## config.mk

```make
export PLATFORM = asap7
export DESIGN_NAME = mul3_arb_seq
export DESIGN_NICKNAME = d
export VERILOG_FILES = /design/src/rtl/mul3_arb_seq.sv
export SDC_FILE = /design/constraint.sdc
export NUM_CORES = 1
export LEC_CHECK = 0
export ABC_AREA = 1
export BUFFER_PORTS_ARGS = -buffer_cell BUFx2_ASAP7_75t_R
export CORE_ASPECT_RATIO = 1.25
export CORE_UTILIZATION = 45
export CORNER = TC
export CTS_BUF_LIST = BUFx4_ASAP7_75t_R BUFx8_ASAP7_75t_R BUFx16f_ASAP7_75t_R
export DETAILED_ROUTE_END_ITERATION = 8
export PLACE_DENSITY = 0.68
export REMOVE_ABC_BUFFERS = 1
export SETUP_SLACK_MARGIN = 2.0
export SYNTH_ARGS = -nofsm -noshare
export SYNTH_HDL_FRONTEND = slang
export SYNTH_SLANG_ARGS = --single-unit
```

## constraint.sdc

```tcl
# times in ps, capacitances in fF
create_clock -name clk -period 970 [get_ports clk]
set_clock_uncertainty 10 [all_clocks]
set_input_delay 145.5 -clock clk [delete_from_list [all_inputs] [get_ports clk]]
set_output_delay 145.5 -clock clk [all_outputs]
set_load 1 [all_outputs]
```

## src/rtl/mul3_arb_seq.sv

```systemverilog
// mul3_arb_seq: two-requester arbiter feeding a 3x3-bit shift-and-add multiplier.
// One partial-product row per cycle, so a result appears 3 cycles after accept
// and is held until the consumer takes it.
// Optional build macro: MUL3_ARB_RR_EN selects round-robin arbitration;
// when it is undefined, requester 0 has fixed priority.
//
// Handshake: a transfer happens on a rising edge where valid and ready are both
// high. reqN_ready depends combinationally on reqN_valid (IDLE only), and a
// requester may drop valid before it is granted. resp_valid, resp_id and
// resp_prod hold steady until resp_ready is seen high at an edge.
module mul3_arb_seq (
  input  logic       clk,
  input  logic       rst,
  input  logic       req0_valid,
  input  logic [2:0] req0_a,
  input  logic [2:0] req0_b,
  output logic       req0_ready,
  input  logic       req1_valid,
  input  logic [2:0] req1_a,
  input  logic [2:0] req1_b,
  output logic       req1_ready,
  output logic       resp_valid,
  output logic       resp_id,
  output logic [5:0] resp_prod,
  input  logic       resp_ready,
  output logic       busy,
  output logic [1:0] state_dbg
);

  typedef enum logic [1:0] {
    IDLE = 2'd0,
    MUL  = 2'd1,
    DONE = 2'd2
  } state_t;

  state_t     state;
  state_t     state_nxt;
  logic [2:0] a_q;
  logic [2:0] b_q;
  logic       id_q;
  logic [5:0] acc;
  logic [1:0] row;
  logic       grant;
  logic       accept;
  logic       b_bit;
  logic [5:0] pp_row;

`ifdef MUL3_ARB_RR_EN
  logic last_grant;

  // Round-robin: on a tie, the requester that was not served last wins.
  always_comb begin
    grant = 1'b0;
    if (req0_valid && req1_valid) grant = ~last_grant;
    else                          grant = req1_valid;
  end

  // Remember who was served by the most recent accept.
  always_ff @(posedge clk or posedge rst) begin
    if (rst)         last_grant <= 1'b1;
    else if (accept) last_grant <= grant;
  end
`else
  // Fixed priority: requester 0 wins any tie.
  always_comb begin
    grant = 1'b0;
    if (req0_valid) grant = 1'b0;
    else            grant = req1_valid;
  end
`endif

  assign accept     = (state == IDLE) && (req0_valid || req1_valid);
  assign req0_ready = (state == IDLE) && req0_valid && !grant;
  assign req1_ready = (state == IDLE) && req1_valid && grant;

  // Pick the multiplier bit for the current row and form the shifted row.
  always_comb begin
    b_bit = 1'b0;
    case (row)
      2'd0:    b_bit = b_q[0];
      2'd1:    b_bit = b_q[1];
      2'd2:    b_bit = b_q[2];
      default: b_bit = 1'b0;
    endcase
  end

  assign pp_row = {3'b000, a_q & {3{b_bit}}} << row;

  // State register.
  always_ff @(posedge clk or posedge rst) begin
    if (rst) state <= IDLE;
    else     state <= state_nxt;
  end

  // Next-state logic; the unused encoding falls back to IDLE.
  always_comb begin
    state_nxt = IDLE;
    case (state)
      IDLE:    state_nxt = accept ? MUL : IDLE;
      MUL:     state_nxt = (row == 2'd2) ? DONE : MUL;
      DONE:    state_nxt = resp_ready ? IDLE : DONE;
      default: state_nxt = IDLE;
    endcase
  end

  // Operand capture on accept, then one accumulate step per MUL cycle.
  always_ff @(posedge clk or posedge rst) begin
    if (rst) begin
      a_q  <= 3'd0;
      b_q  <= 3'd0;
      id_q <= 1'b0;
      acc  <= 6'd0;
      row  <= 2'd0;
    end else if (accept) begin
      a_q  <= grant ? req1_a : req0_a;
      b_q  <= grant ? req1_b : req0_b;
      id_q <= grant;
      acc  <= 6'd0;
      row  <= 2'd0;
    end else if (state == MUL) begin
      acc <= acc + pp_row;
      row <= row + 2'd1;
    end
  end

  assign resp_valid = (state == DONE);
  assign resp_prod  = acc;
  assign resp_id    = id_q;
  assign busy       = (state != IDLE);
  assign state_dbg  = state;

endmodule

```

==> results of run 1 <==
-- power by group through the flow --
stage               logic [mW]  clock network, mW  registers, mW
floorplan               0.0717                  0         0.0444
global placement        0.0860                  0         0.0456
detailed placement      0.0871                  0         0.0460
CTS                     0.0873             0.0130         0.0454
global route            0.0915             0.0133         0.0462
finish                  0.0866             0.0128         0.0453
-- cells in the mapped netlist (all sizes together), types with 6 or more instances --
cell type / number / area, um2
NAND2: 9 / 0.7873
INV: 31 / 1.516
OAI21: 11 / 1.283
OA21: 7 / 0.7144
DFFASRHQN: 17 / 6.444
NOR2: 15 / 1.429
OR3: 6 / 0.5249
AO22: 7 / 0.9185
AOI21: 9 / 1.050
-- flip-flops by register name (all words and copies together), names as in the netlist --
| register | flops |
|---|---|
| resp_prod | 6 |
| a_q | 3 |
| b_q | 3 |
| row | 2 |
| state_dbg | 2 |
| resp_id | 1 |
-- worst min-delay path: cells and delay by family, from the launching register on --
kind | cells | cell delay, ps
flip-flops | 1 | 54
AO/OA/AOI/OAI | 1 | 20
buffers and inverters | 1 | 11
-- routing by layer --
layer	up-vias	share of wire [%]	wire length (um)	global-route usage, %
M7	-	0	0	0
M2	749	34	124	12.51
M6	0	0	0	0
M4	18	7.6	28	2.339
M1	553	-	-	-
M5	0	4.6	17	2.307
M3	61	54	199	15.11
-- layout by cell type, fill, tap and decap left out, drive strengths merged, types with 6 or more instances in the layout --
master,instances
AOI21,9
INV,32
OA21,7
BUF,32
AO22,7
NAND2,9
OAI21,11
DFFASRHQN,17
TIEHI,17
NOR2,15
OR3,6
-- kinds of logic after synthesis --
| logic type | Yosys count | synth area share [%] |
|---|---|---|
| adder cells (fa/ha/maj) | 2 | 2.107 |
| other | 1 | 0.2257 |
| buffers and inverters | 36 | 11.06 |
| AND/OR/NAND/NOR | 44 | 23.63 |
| AO/OA/AOI/OAI | 45 | 26.34 |
| flip-flops | 17 | 33.26 |
| XOR/XNOR | 4 | 3.386 |
-- final cells by class --
class,instances,share of cell area [%]
clock buffers,3,1.306
clock inverters,1,0.2488
inverters,31,6.468
multi-input cells,95,45.83
flip-flops and latches,17,27.49
well taps,52,6.468
tie cells,17,3.172
repair buffers,29,9.017
-- worst paths after layout --
| kind | start | end | slack, ps | cells past startpoint |
|---|---|---|---|---|
| worst min-delay path | resp_id$_DFFE_PP0P_ | resp_id$_DFFE_PP0P_ | 59 | 2 |
| min in group asynchronous | rst | row[1]$_DFFE_PP0P_ | 115 | 2 |
| worst max-delay path | row[0]$_DFFE_PP0P_ | resp_prod[4]$_DFFE_PP0P_ | 528 | 12 |
| worst min register to register | resp_id$_DFFE_PP0P_ | resp_id$_DFFE_PP0P_ | 59 | 2 |
| worst max register to register | row[0]$_DFFE_PP0P_ | resp_prod[4]$_DFFE_PP0P_ | 528 | 12 |
| max in group asynchronous | rst | resp_prod[2]$_DFFE_PP0P_ | 807 | 2 |
==> impl_metrics.json, run 1 <==
{
  "cap_violations": 0,
  "cp_num_buf_inv": 2,
  "worst-setup-path-type": "flip-flop to flip-flop",
  "initial_utilization_pct": 47.33,
  "critPathCaptureType": "flip-flop",
  "wl_per_cell_um": 1.506,
  "design_area_um2": 23.44,
  "worstPathArrival_ps": 481,
  "synth_ff_type": "DFFASRHQNx1",
  "synth_cell_types": 30,
  "port_buffers": 29,
  "final_util_pct": 57.27,
  "gp_congestion": 0.5220,
  "cpPeakStageDelay_ps": 117,
  "coreArea_um2": 40.94,
  "cts_setup_buffers": 0,
  "power_uw": 144.7,
  "synth.avg_cell_area_um2": 0.1300,
  "cts_buffers": 3,
  "cts_tree": "built",
  "required_ps": 1008,
  "num_vias": 1381,
  "worst_pin_slew_ps": 145.4,
  "die_w_um": 7.869,
  "setup_slack_ps": 527.9,
  "hold_path.class": "flip-flop to flip-flop",
  "postPlaceCellArea_um2": 23.08,
  "ios": 30,
  "layout.nets": 213,
  "path_max_fanout": 13,
  "pwr-share-comb_pct": 59.9,
  "dieArea_um2": 73.47,
  "wl_um": 369,
  "postSynthCellCount": 149,
  "cts_max_level": 1,
  "diodes": 0,
  "drive_gt1_share_pct": 29.02,
  "syn_area_um2": 19.38,
  "num_rows": 26,
  "cp-start-kind": "flip-flop",
  "period_minus_slack_ps": 442.1,
  "relSlewSlack_pct": 54.55,
  "cpMaxStageDelayCell": "DFFASRHQNx1",
  "placedCellCount": 241,
  "first_pass_iters": 2,
  "whs_ps": 59.19,
  "p_sw_uw": 69.66,
  "grt_pass1_vias": 1451,
  "instances_no_fill": 245,
  "yosys_warnings": 1,
  "internal-power_uw": 75.03,
  "outcome": "finished clean",
  "clk_pin_slew_worst_paths_ps": 21,
  "ir_drop_v": 0.002165,
  "cts_resized": 0,
  "seq_power_share_pct": 31.3,
  "seqCellArea_um2": 6.444,
  "grtUsageTotal_pct": 6.699,
  "fmax_mhz": 2262,
  "grt_max_degree": 18,
  "final_max_slew_viol_count": 0,
  "cts_sinks": 17,
  "dp_hpwl_um": 306.2,
  "nFillCells": 242,
  "cts_hold_buf": 0,
  "rsz0062_at_grt": "no",
  "drc": 0,
  "p_sw_share_pct": 48.14,
  "ys_seq_area_share_pct": 33.26,
  "ant_nets": 0,
  "finalSetupViolCount": 0,
  "crit_family": "flip-flops",
  "leakagePower_nw": 15.92,
  "synthArstFlopShare_pct": 100.0,
  "pwr-share-clk_pct": 8.8,
  "dieHeight_um": 9.336,
  "clock_path_buffers": 2,
  "grt-ovfl-total": 0,
  "path_cells": "INVx2, NAND3x1, NAND2x1, OAI21x1, NOR2x1, OAI21x1, NAND3x1, AOI21x1, INVx1, FAx1, XNOR2x2, AO32x1",
  "synth_seq_cells": 17,
  "setup_tns_ps": 0,
  "pre_cts_slack_ps": 527.8,
  "area_delta_synth_final_pct": 20.99,
  "hold_viol": 0,
  "drt-initial-drc-count": 34,
  "grt_pass1_wl_um": 618,
  "finalCritPeriodShare_pct": 45.58,
  "post_drt_via_cell_ratio": 5.637,
  "worstSkewPairLatency_ps": 51,
  "multiInputGateArea_um2": 10.75,
  "cts-root-buf": "BUFx4",
  "power_density_mw_per_mm2": 6172
}
Note: power is estimated with default switching activity, not from simulation.
==> run 2, diff against run 1 <==
--- a/config.mk
+++ b/config.mk
@@ -5,14 +5,14 @@
 export SDC_FILE = /design/constraint.sdc
 export NUM_CORES = 1
 export LEC_CHECK = 0
-export ABC_AREA = 1
+export ABC_AREA = 0
 export BUFFER_PORTS_ARGS = -buffer_cell BUFx2_ASAP7_75t_R
 export CORE_ASPECT_RATIO = 1.25
 export CORE_UTILIZATION = 45
 export CORNER = TC
 export CTS_BUF_LIST = BUFx4_ASAP7_75t_R BUFx8_ASAP7_75t_R BUFx16f_ASAP7_75t_R
 export DETAILED_ROUTE_END_ITERATION = 8
-export PLACE_DENSITY = 0.68
+export PLACE_DENSITY = 0.69
 export REMOVE_ABC_BUFFERS = 1
 export SETUP_SLACK_MARGIN = 2.0
 export SYNTH_ARGS = -nofsm -noshare
==> constraint.sdc (replaced) <==
# times in ps, capacitances in fF
create_clock -name clk -period 440 [get_ports clk]
set_clock_uncertainty 10 [all_clocks]
set_input_delay 66 -clock clk [delete_from_list [all_inputs] [get_ports clk]]
set_output_delay 66 -clock clk [all_outputs]
set_load 1 [all_outputs]
==> run 2 against run 1 <==
- critical path depth fell by 2
- synthesized cell count fell by 10%
- sequential share of layout area rose by 2.0 points
- worst hold slack got worse by 30 ps
- maximum frequency rose by 14%
==> impl_metrics.json, run 2 <==
{
  "outcome": "finished clean",
  "worst_pin_slew_ps": 148.5,
  "wl_m3_um": 180,
  "hold_path.class": "input port to flip-flop",
  "path_max_fanout": 9,
  "multiInputGateArea_um2": 9.506,
  "grt_pass1_vias": 1346,
  "cp_num_buf_inv": 1,
  "post_drt_via_cell_ratio": 5.863,
  "design_area_um2": 21.86,
  "worst-setup-path-type": "flip-flop to flip-flop",
  "wl_m4_um": 36,
  "critPathLaunch": "row[1]$_DFFE_PP0P_",
  "cts_tree": "built",
  "ant_nets": 0,
  "pwr-share-clk_pct": 9.9,
  "coreArea_um2": 37.54,
  "die_w_um": 7.618,
  "cts-root-buf": "BUFx4",
  "relSlewSlack_pct": 53.58,
  "reg2reg_to": "resp_prod[4]$_DFFE_PP0P_",
  "ios": 30,
  "drive_gt1_share_pct": 35.59,
  "power_density_mw_per_mm2": 14230,
  "leakagePower_nw": 14.42,
  "ir_drop_v": 0.004344,
  "cts_setup_buffers": 0,
  "grt_max_degree": 18,
  "num_vias": 1331,
  "final_common_cell": "BUFx2",
  "critPathCaptureType": "flip-flop",
  "cts_resized": 0,
  "ys_seq_area_share_pct": 36.29,
  "first_pass_iters": 3,
  "required_ps": 464,
  "initial_utilization_pct": 47.30,
  "path_cells": "AND2x2, AO211x2, OR3x1, AO221x1, MAJx2, INVx1, FAx1, XNOR2x2, OA21x2, AOI21x1",
  "dieArea_um2": 68.74,
  "synth_seq_cells": 17,
  "final_cell_mix": "29 x BUFx2, 23 x INVx1, 17 x DFFASRHQNx1, 17 x TIEHIx1, 10 x OR3x1",
  "worst-path-stages": 10,
  "period_minus_slack_ps": 387.7,
  "yosysTopAreaCell": "DFFASRHQNx1",
  "synth_top_area_share_pct": 36.29,
  "area_delta_synth_final_pct": 23.07,
  "postPlaceCellArea_um2": 21.45,
  "fmax_mhz": 2579,
  "p_sw_share_pct": 43.51,
  "wl_per_cell_um": 1.524,
  "worstPathArrival_ps": 412,
  "synth.avg_cell_area_um2": 0.1325,
  "drc": 0,
  "clock_path_buffers": 2,
  "critPathCapture": "resp_prod[4]$_DFFE_PP0P_",
  "synthArstFlopShare_pct": 100.0,
  "cts_buffers": 3,
  "gp_congestion": 0.5252,
  "internal-power_uw": 175.7,
  "p_sw_uw": 135.3,
  "seq_power_share_pct": 33.5,
  "rsz0062_at_grt": "no",
  "diodes": 0,
  "cts_hold_buf": 0,
  "finalSetupViolCount": 0,
  "wl_m2_um": 120,
  "final_max_slew_viol_count": 0,
  "wl_um": 346,
  "dp_hpwl_um": 283.8,
  "cp-start-kind": "flip-flop",
  "dieHeight_um": 9.023,
  "grt_pass1_wl_um": 583,
  "cap_violations": 0,
  "cts_sinks": 17,
  "syn_area_um2": 17.76,
  "layout.nets": 197,
  "whs_path_depth": 3,
  "grt-ovfl-total": 0,
  "netlist_top_cells_area": "DFFASRHQNx1 36%, INVx1 5.7%, AO22x1 5.2%",
  "num_rows": 25,
  "cpPeakStageDelay_ps": 95,
  "r2r_slack_ps": 52,
  "postSynthCellCount": 134,
  "worstSkewPairLatency_ps": 51,
  "seqCellArea_um2": 6.444,
  "cts_max_level": 1,
  "largest_reg_flops": 6,
  "synth_cell_types": 33,
  "drt-initial-drc-count": 37,
  "grtUsageTotal_pct": 6.467,
  "hold_viol": 0,
  "rr_worst_depth": 10,
  "cpMaxStageDelayCell": "DFFASRHQNx1",
  "setup_tns_ps": 0,
  "nFillCells": 208,
  "reg2reg_from": "row[1]$_DFFE_PP0P_",
  "yosys-top-cells-count": "23 x INVx1, 17 x DFFASRHQNx1, 10 x OR3x1",
  "finalCritPeriodShare_pct": 88.11,
  "synth_ff_type": "DFFASRHQNx1",
  "pwr-share-comb_pct": 56.6,
  "port_buffers": 29,
  "clk_pin_slew_worst_paths_ps": 21,
  "yosys_warnings": 1,
  "synth.most_common_cell": "INVx1",
  "crit_family": "compound AO/OA/AOI/OAI gates"
}
-- run 2: through the flow --
stage | util [%] | std cells | hold WS [ps] | power [mW] | setup WS [ps]
6_report | 58.21 | 227 | 28.92 | 0.3110 | 52.33
5_1_grt | 58.21 | 227 | 28.75 | 0.3240 | 43.45
4_1_cts | 58.21 | 227 | 28.85 | 0.3123 | 53.12
3_5_place_dp | 57.13 | 223 | 54.50 | 0.2817 | 52.94
3_3_place_gp | 57.13 | 223 | 54.15 | 0.2801 | 59.02
2_1_floorplan | - | 144 | 48.98 | 0.2456 | 64.54
-- run 2: area by class of cell --
| type | count | share of cell area (%) |
|---|---|---|
| clock buffers | 4 | 1.868 |
| well taps | 50 | 6.671 |
| tie cells | 17 | 3.402 |
| multi-input cells | 85 | 43.50 |
| flip-flops and latches | 17 | 29.49 |
| inverters | 25 | 5.404 |
| repair buffers | 29 | 9.673 |
-- run 2: power by group through the flow --
stage	logic (mW)	clock network [mW]	registers [mW]
2_1_floorplan	0.146	0	0.0999
3_3_place_gp	0.175	0	0.105
3_5_place_dp	0.176	0	0.106
4_1_cts	0.177	0.0312	0.104
5_1_grt	0.185	0.0324	0.107
6_report	0.176	0.0308	0.104
-- run 2: worst min-delay path by stage --
stage                               end                     start  slack, ps
3_5_place_dp   resp_prod[2]$_DFFE_PP0P_  resp_prod[2]$_DFFE_PP0P_         54
3_3_place_gp   resp_prod[2]$_DFFE_PP0P_  resp_prod[2]$_DFFE_PP0P_         54
5_1_grt          state_dbg[1]$_DFF_PP0_                resp_ready         29
6_report         state_dbg[1]$_DFF_PP0_                resp_ready         29
4_1_cts          state_dbg[1]$_DFF_PP0_                resp_ready         29
2_1_floorplan  resp_prod[2]$_DFFE_PP0P_  resp_prod[2]$_DFFE_PP0P_         49
-- run 2: metal layers --
metal / share of wire (%) / track usage [%] / vias up
M2: 35 / 12.55 / 729
M1: - / - / 525
M6: 0 / 0 / 0
M7: 0 / 0 / -
M5: 2.0 / 1.796 / 0
M3: 52 / 14.07 / 68
M4: 10 / 2.883 / 9
-- run 2: worst min-delay path, delay by kind of cell --
kind	cells	cell delay, ps
compound gates	1	20
buf+inv	2	19
-- run 2: cell families (layout without fill, tap and decap cells) --
logic type               after synthesis  count (layout)  synth area share [%]
adder cells (fa/ha/maj)                3               3                 3.038
AND/OR/NAND/NOR                       39              39                 20.03
buffers and inverters                 31              58                 9.934
flip-flops                            17              17                 36.29
AO/OA/AOI/OAI                         39              39                 26.77
other                                  1              17                0.2463
XOR/XNOR                               4               4                 3.695
==> run 3, diff against run 2 <==
--- a/config.mk
+++ b/config.mk
@@ -12,7 +12,7 @@
 export CORNER = TC
 export CTS_BUF_LIST = BUFx4_ASAP7_75t_R BUFx8_ASAP7_75t_R BUFx16f_ASAP7_75t_R
 export DETAILED_ROUTE_END_ITERATION = 8
-export PLACE_DENSITY = 0.69
+export PLACE_DENSITY = 0.67
 export REMOVE_ABC_BUFFERS = 1
 export SETUP_SLACK_MARGIN = 2.0
 export SYNTH_ARGS = -nofsm -noshare
==> constraint.sdc (replaced) <==
# times in ps, capacitances in fF
create_clock -name clk -period 440 [get_ports clk]
set_clock_uncertainty 10 [all_clocks]
set_input_delay 44 -clock clk [delete_from_list [all_inputs] [get_ports clk]]
set_output_delay 44 -clock clk [all_outputs]
set_load 1 [all_outputs]
==> run 3 against run 2 <==
- critical path depth stayed put
- register-to-register slack lost 2 ps
- power down 0.79%
- sequential share of layout area is 0.059 points higher
- largest power group unchanged
- highest routed layer unchanged
==> impl_metrics.json, run 3 (synthesis results as in run 2) <==
{
  "leakagePower_nw": 14.35,
  "cts-root-buf": "BUFx4",
  "cts_hold_buf": 0,
  "r2r_slack_ps": 50,
  "final_util_pct": 58.10,
  "initial_utilization_pct": 47.30,
  "power_density_mw_per_mm2": 14140,
  "cts_max_level": 1,
  "grt-ovfl-total": 0,
  "die_w_um": 7.618,
  "grt_pass1_wl_um": 583,
  "cts_setup_buffers": 0,
  "ant_nets": 0,
  "dieArea_um2": 68.74,
  "area_delta_synth_final_pct": 22.83,
  "dieHeight_um": 9.023,
  "final_cell_mix": "29 x BUFx2, 23 x INVx1, 17 x DFFASRHQNx1, 17 x TIEHIx1, 10 x OR3x1",
  "path_cells": "INVx5, OR3x1, OR3x1, AO221x1, MAJx2, INVx1, FAx1, XNOR2x2, OA21x2, AOI21x1",
  "crit_top_cell": "OR3x1",
  "post_drt_via_cell_ratio": 5.987,
  "instances_no_fill": 227,
  "coreArea_um2": 37.54,
  "cp-start-kind": "flip-flop",
  "postPlaceCellArea_um2": 21.45,
  "pre_cts_slack_ps": 50.59,
  "cpPeakStageDelay_ps": 96,
  "drt-initial-drc-count": 34,
  "cap_violations": 0,
  "diodes": 0,
  "worstSkewPairLatency_ps": 52,
  "finalSetupViolCount": 0,
  "relSlewSlack_pct": 54.09,
  "first_pass_iters": 2,
  "fmax_mhz": 2566,
  "gp_congestion": 0.5238,
  "cpMaxStageDelayCell": "DFFASRHQNx1",
  "clock_path_buffers": 2,
  "cts_sinks": 17,
  "ios": 30,
  "rr_worst_depth": 10,
  "grt_max_degree": 18,
  "largest_reg_flops": 6,
  "final_max_slew_viol_count": 0,
  "setup_slack_ps": 50.33,
  "worst_pin_slew_ps": 146.9,
  "worstPathArrival_ps": 415,
  "hold_viol": 0,
  "cts_buffers": 3,
  "num_vias": 1359,
  "design_area_um2": 21.81,
  "required_ps": 465,
  "grt_pass1_vias": 1350,
  "rsz0062_at_grt": "no",
  "port_buffers": 29,
  "placedCellCount": 223,
  "setup_tns_ps": 0,
  "cts_tree": "built",
  "layout.nets": 197,
  "worstHoldStart": "resp_ready",
  "reg2reg_from": "row[1]$_DFFE_PP0P_",
  "cts_resized": 0,
  "drive_gt1_share_pct": 35.59,
  "drc": 0,
  "grtUsageTotal_pct": 6.568,
  "critPathCaptureType": "flip-flop",
  "clk_pin_slew_worst_paths_ps": 21,
  "worst-setup-path-type": "flip-flop to flip-flop",
  "critPathLaunch": "row[1]$_DFFE_PP0P_",
  "wl_per_cell_um": 1.511,
  "period_minus_slack_ps": 389.7,
  "final_common_cell": "BUFx2",
  "critPathCapture": "resp_prod[4]$_DFFE_PP0P_",
  "ir_drop_v": 0.005275,
  "reg2reg_to": "resp_prod[4]$_DFFE_PP0P_",
  "finalCritPeriodShare_pct": 88.56,
  "outcome": "finished clean",
  "dp_hpwl_um": 280.4,
  "num_rows": 25,
  "wl_um": 343,
  "path_max_fanout": 9,
  "hold_path.class": "input port to flip-flop"
}
==> run 3: cell count changes in the layout (fill, tap and decap cells not counted) <==
cell	delta
INVx2	+1
BUFx4	-1
==> run 3: worst min-delay path by stage <==
stage,end,slack [ps],depth (start not counted)
2_1_floorplan,state_dbg[1]$_DFF_PP0_,45,2
3_3_place_gp,resp_prod[2]$_DFFE_PP0P_,53,1
3_5_place_dp,resp_prod[2]$_DFFE_PP0P_,54,1
4_1_cts,state_dbg[1]$_DFF_PP0_,5,3
5_1_grt,state_dbg[1]$_DFF_PP0_,5,3
6_report,state_dbg[1]$_DFF_PP0_,5,3
==> run 3: final cells by class <==
| cell class | instances | area, um2 |
|---|---|---|
| clock buffers | 3 | 0.3062 |
| tie cells | 17 | 0.7436 |
| clock inverters | 1 | 0.05832 |
| inverters | 25 | 1.181 |
| well taps | 50 | 1.458 |
| fillers | 226 | 15.73 |
| multi-input cells | 85 | 9.506 |
| repair buffers | 29 | 2.114 |
| flip-flops and latches | 17 | 6.444 |
==> run 3: power breakdown <==
part / leakage, nW / switching [mW] / internal, mW / total, mW
registers: 2.85 / 0.0304 / 0.0734 / 0.104
clock network: 0.409 / 0.0155 / 0.0130 / 0.0285
logic: 11.1 / 0.0903 / 0.0859 / 0.176
==> run 3: per-layer routing <==
layer | part of all wire, % | track usage (%) | wire, um | up-vias
M7 | 0 | 0 | 0 | -
M6 | 0 | 0 | 0 | 0
M3 | 55 | 15.18 | 187 | 60
M4 | 7.9 | 2.883 | 27 | 14
M5 | 2.9 | 1.858 | 10 | 0
M2 | 34 | 11.72 | 118 | 759
M1 | - | - | - | 526
==> run 3: critical path: cells and delay by family, from the launching register on <==
| family | cells | cell delay, ps |
|---|---|---|
| compound gates | 3 | 71 |
| xor+xnor | 1 | 33 |
| fa+ha+maj | 2 | 53 |
| buf+inv | 2 | 37 |
| flops | 1 | 96 |
| simple gates | 2 | 72 |
==> run 3: metrics by stage <==
stage / total power, mW / hold WS (ps)
3_3_place_gp: 0.2792 / 53.41
5_1_grt: 0.3220 / 5.031
4_1_cts: 0.3098 / 5.127
2_1_floorplan: 0.2456 / 44.55
3_5_place_dp: 0.2818 / 53.96
6_report: 0.3085 / 4.587
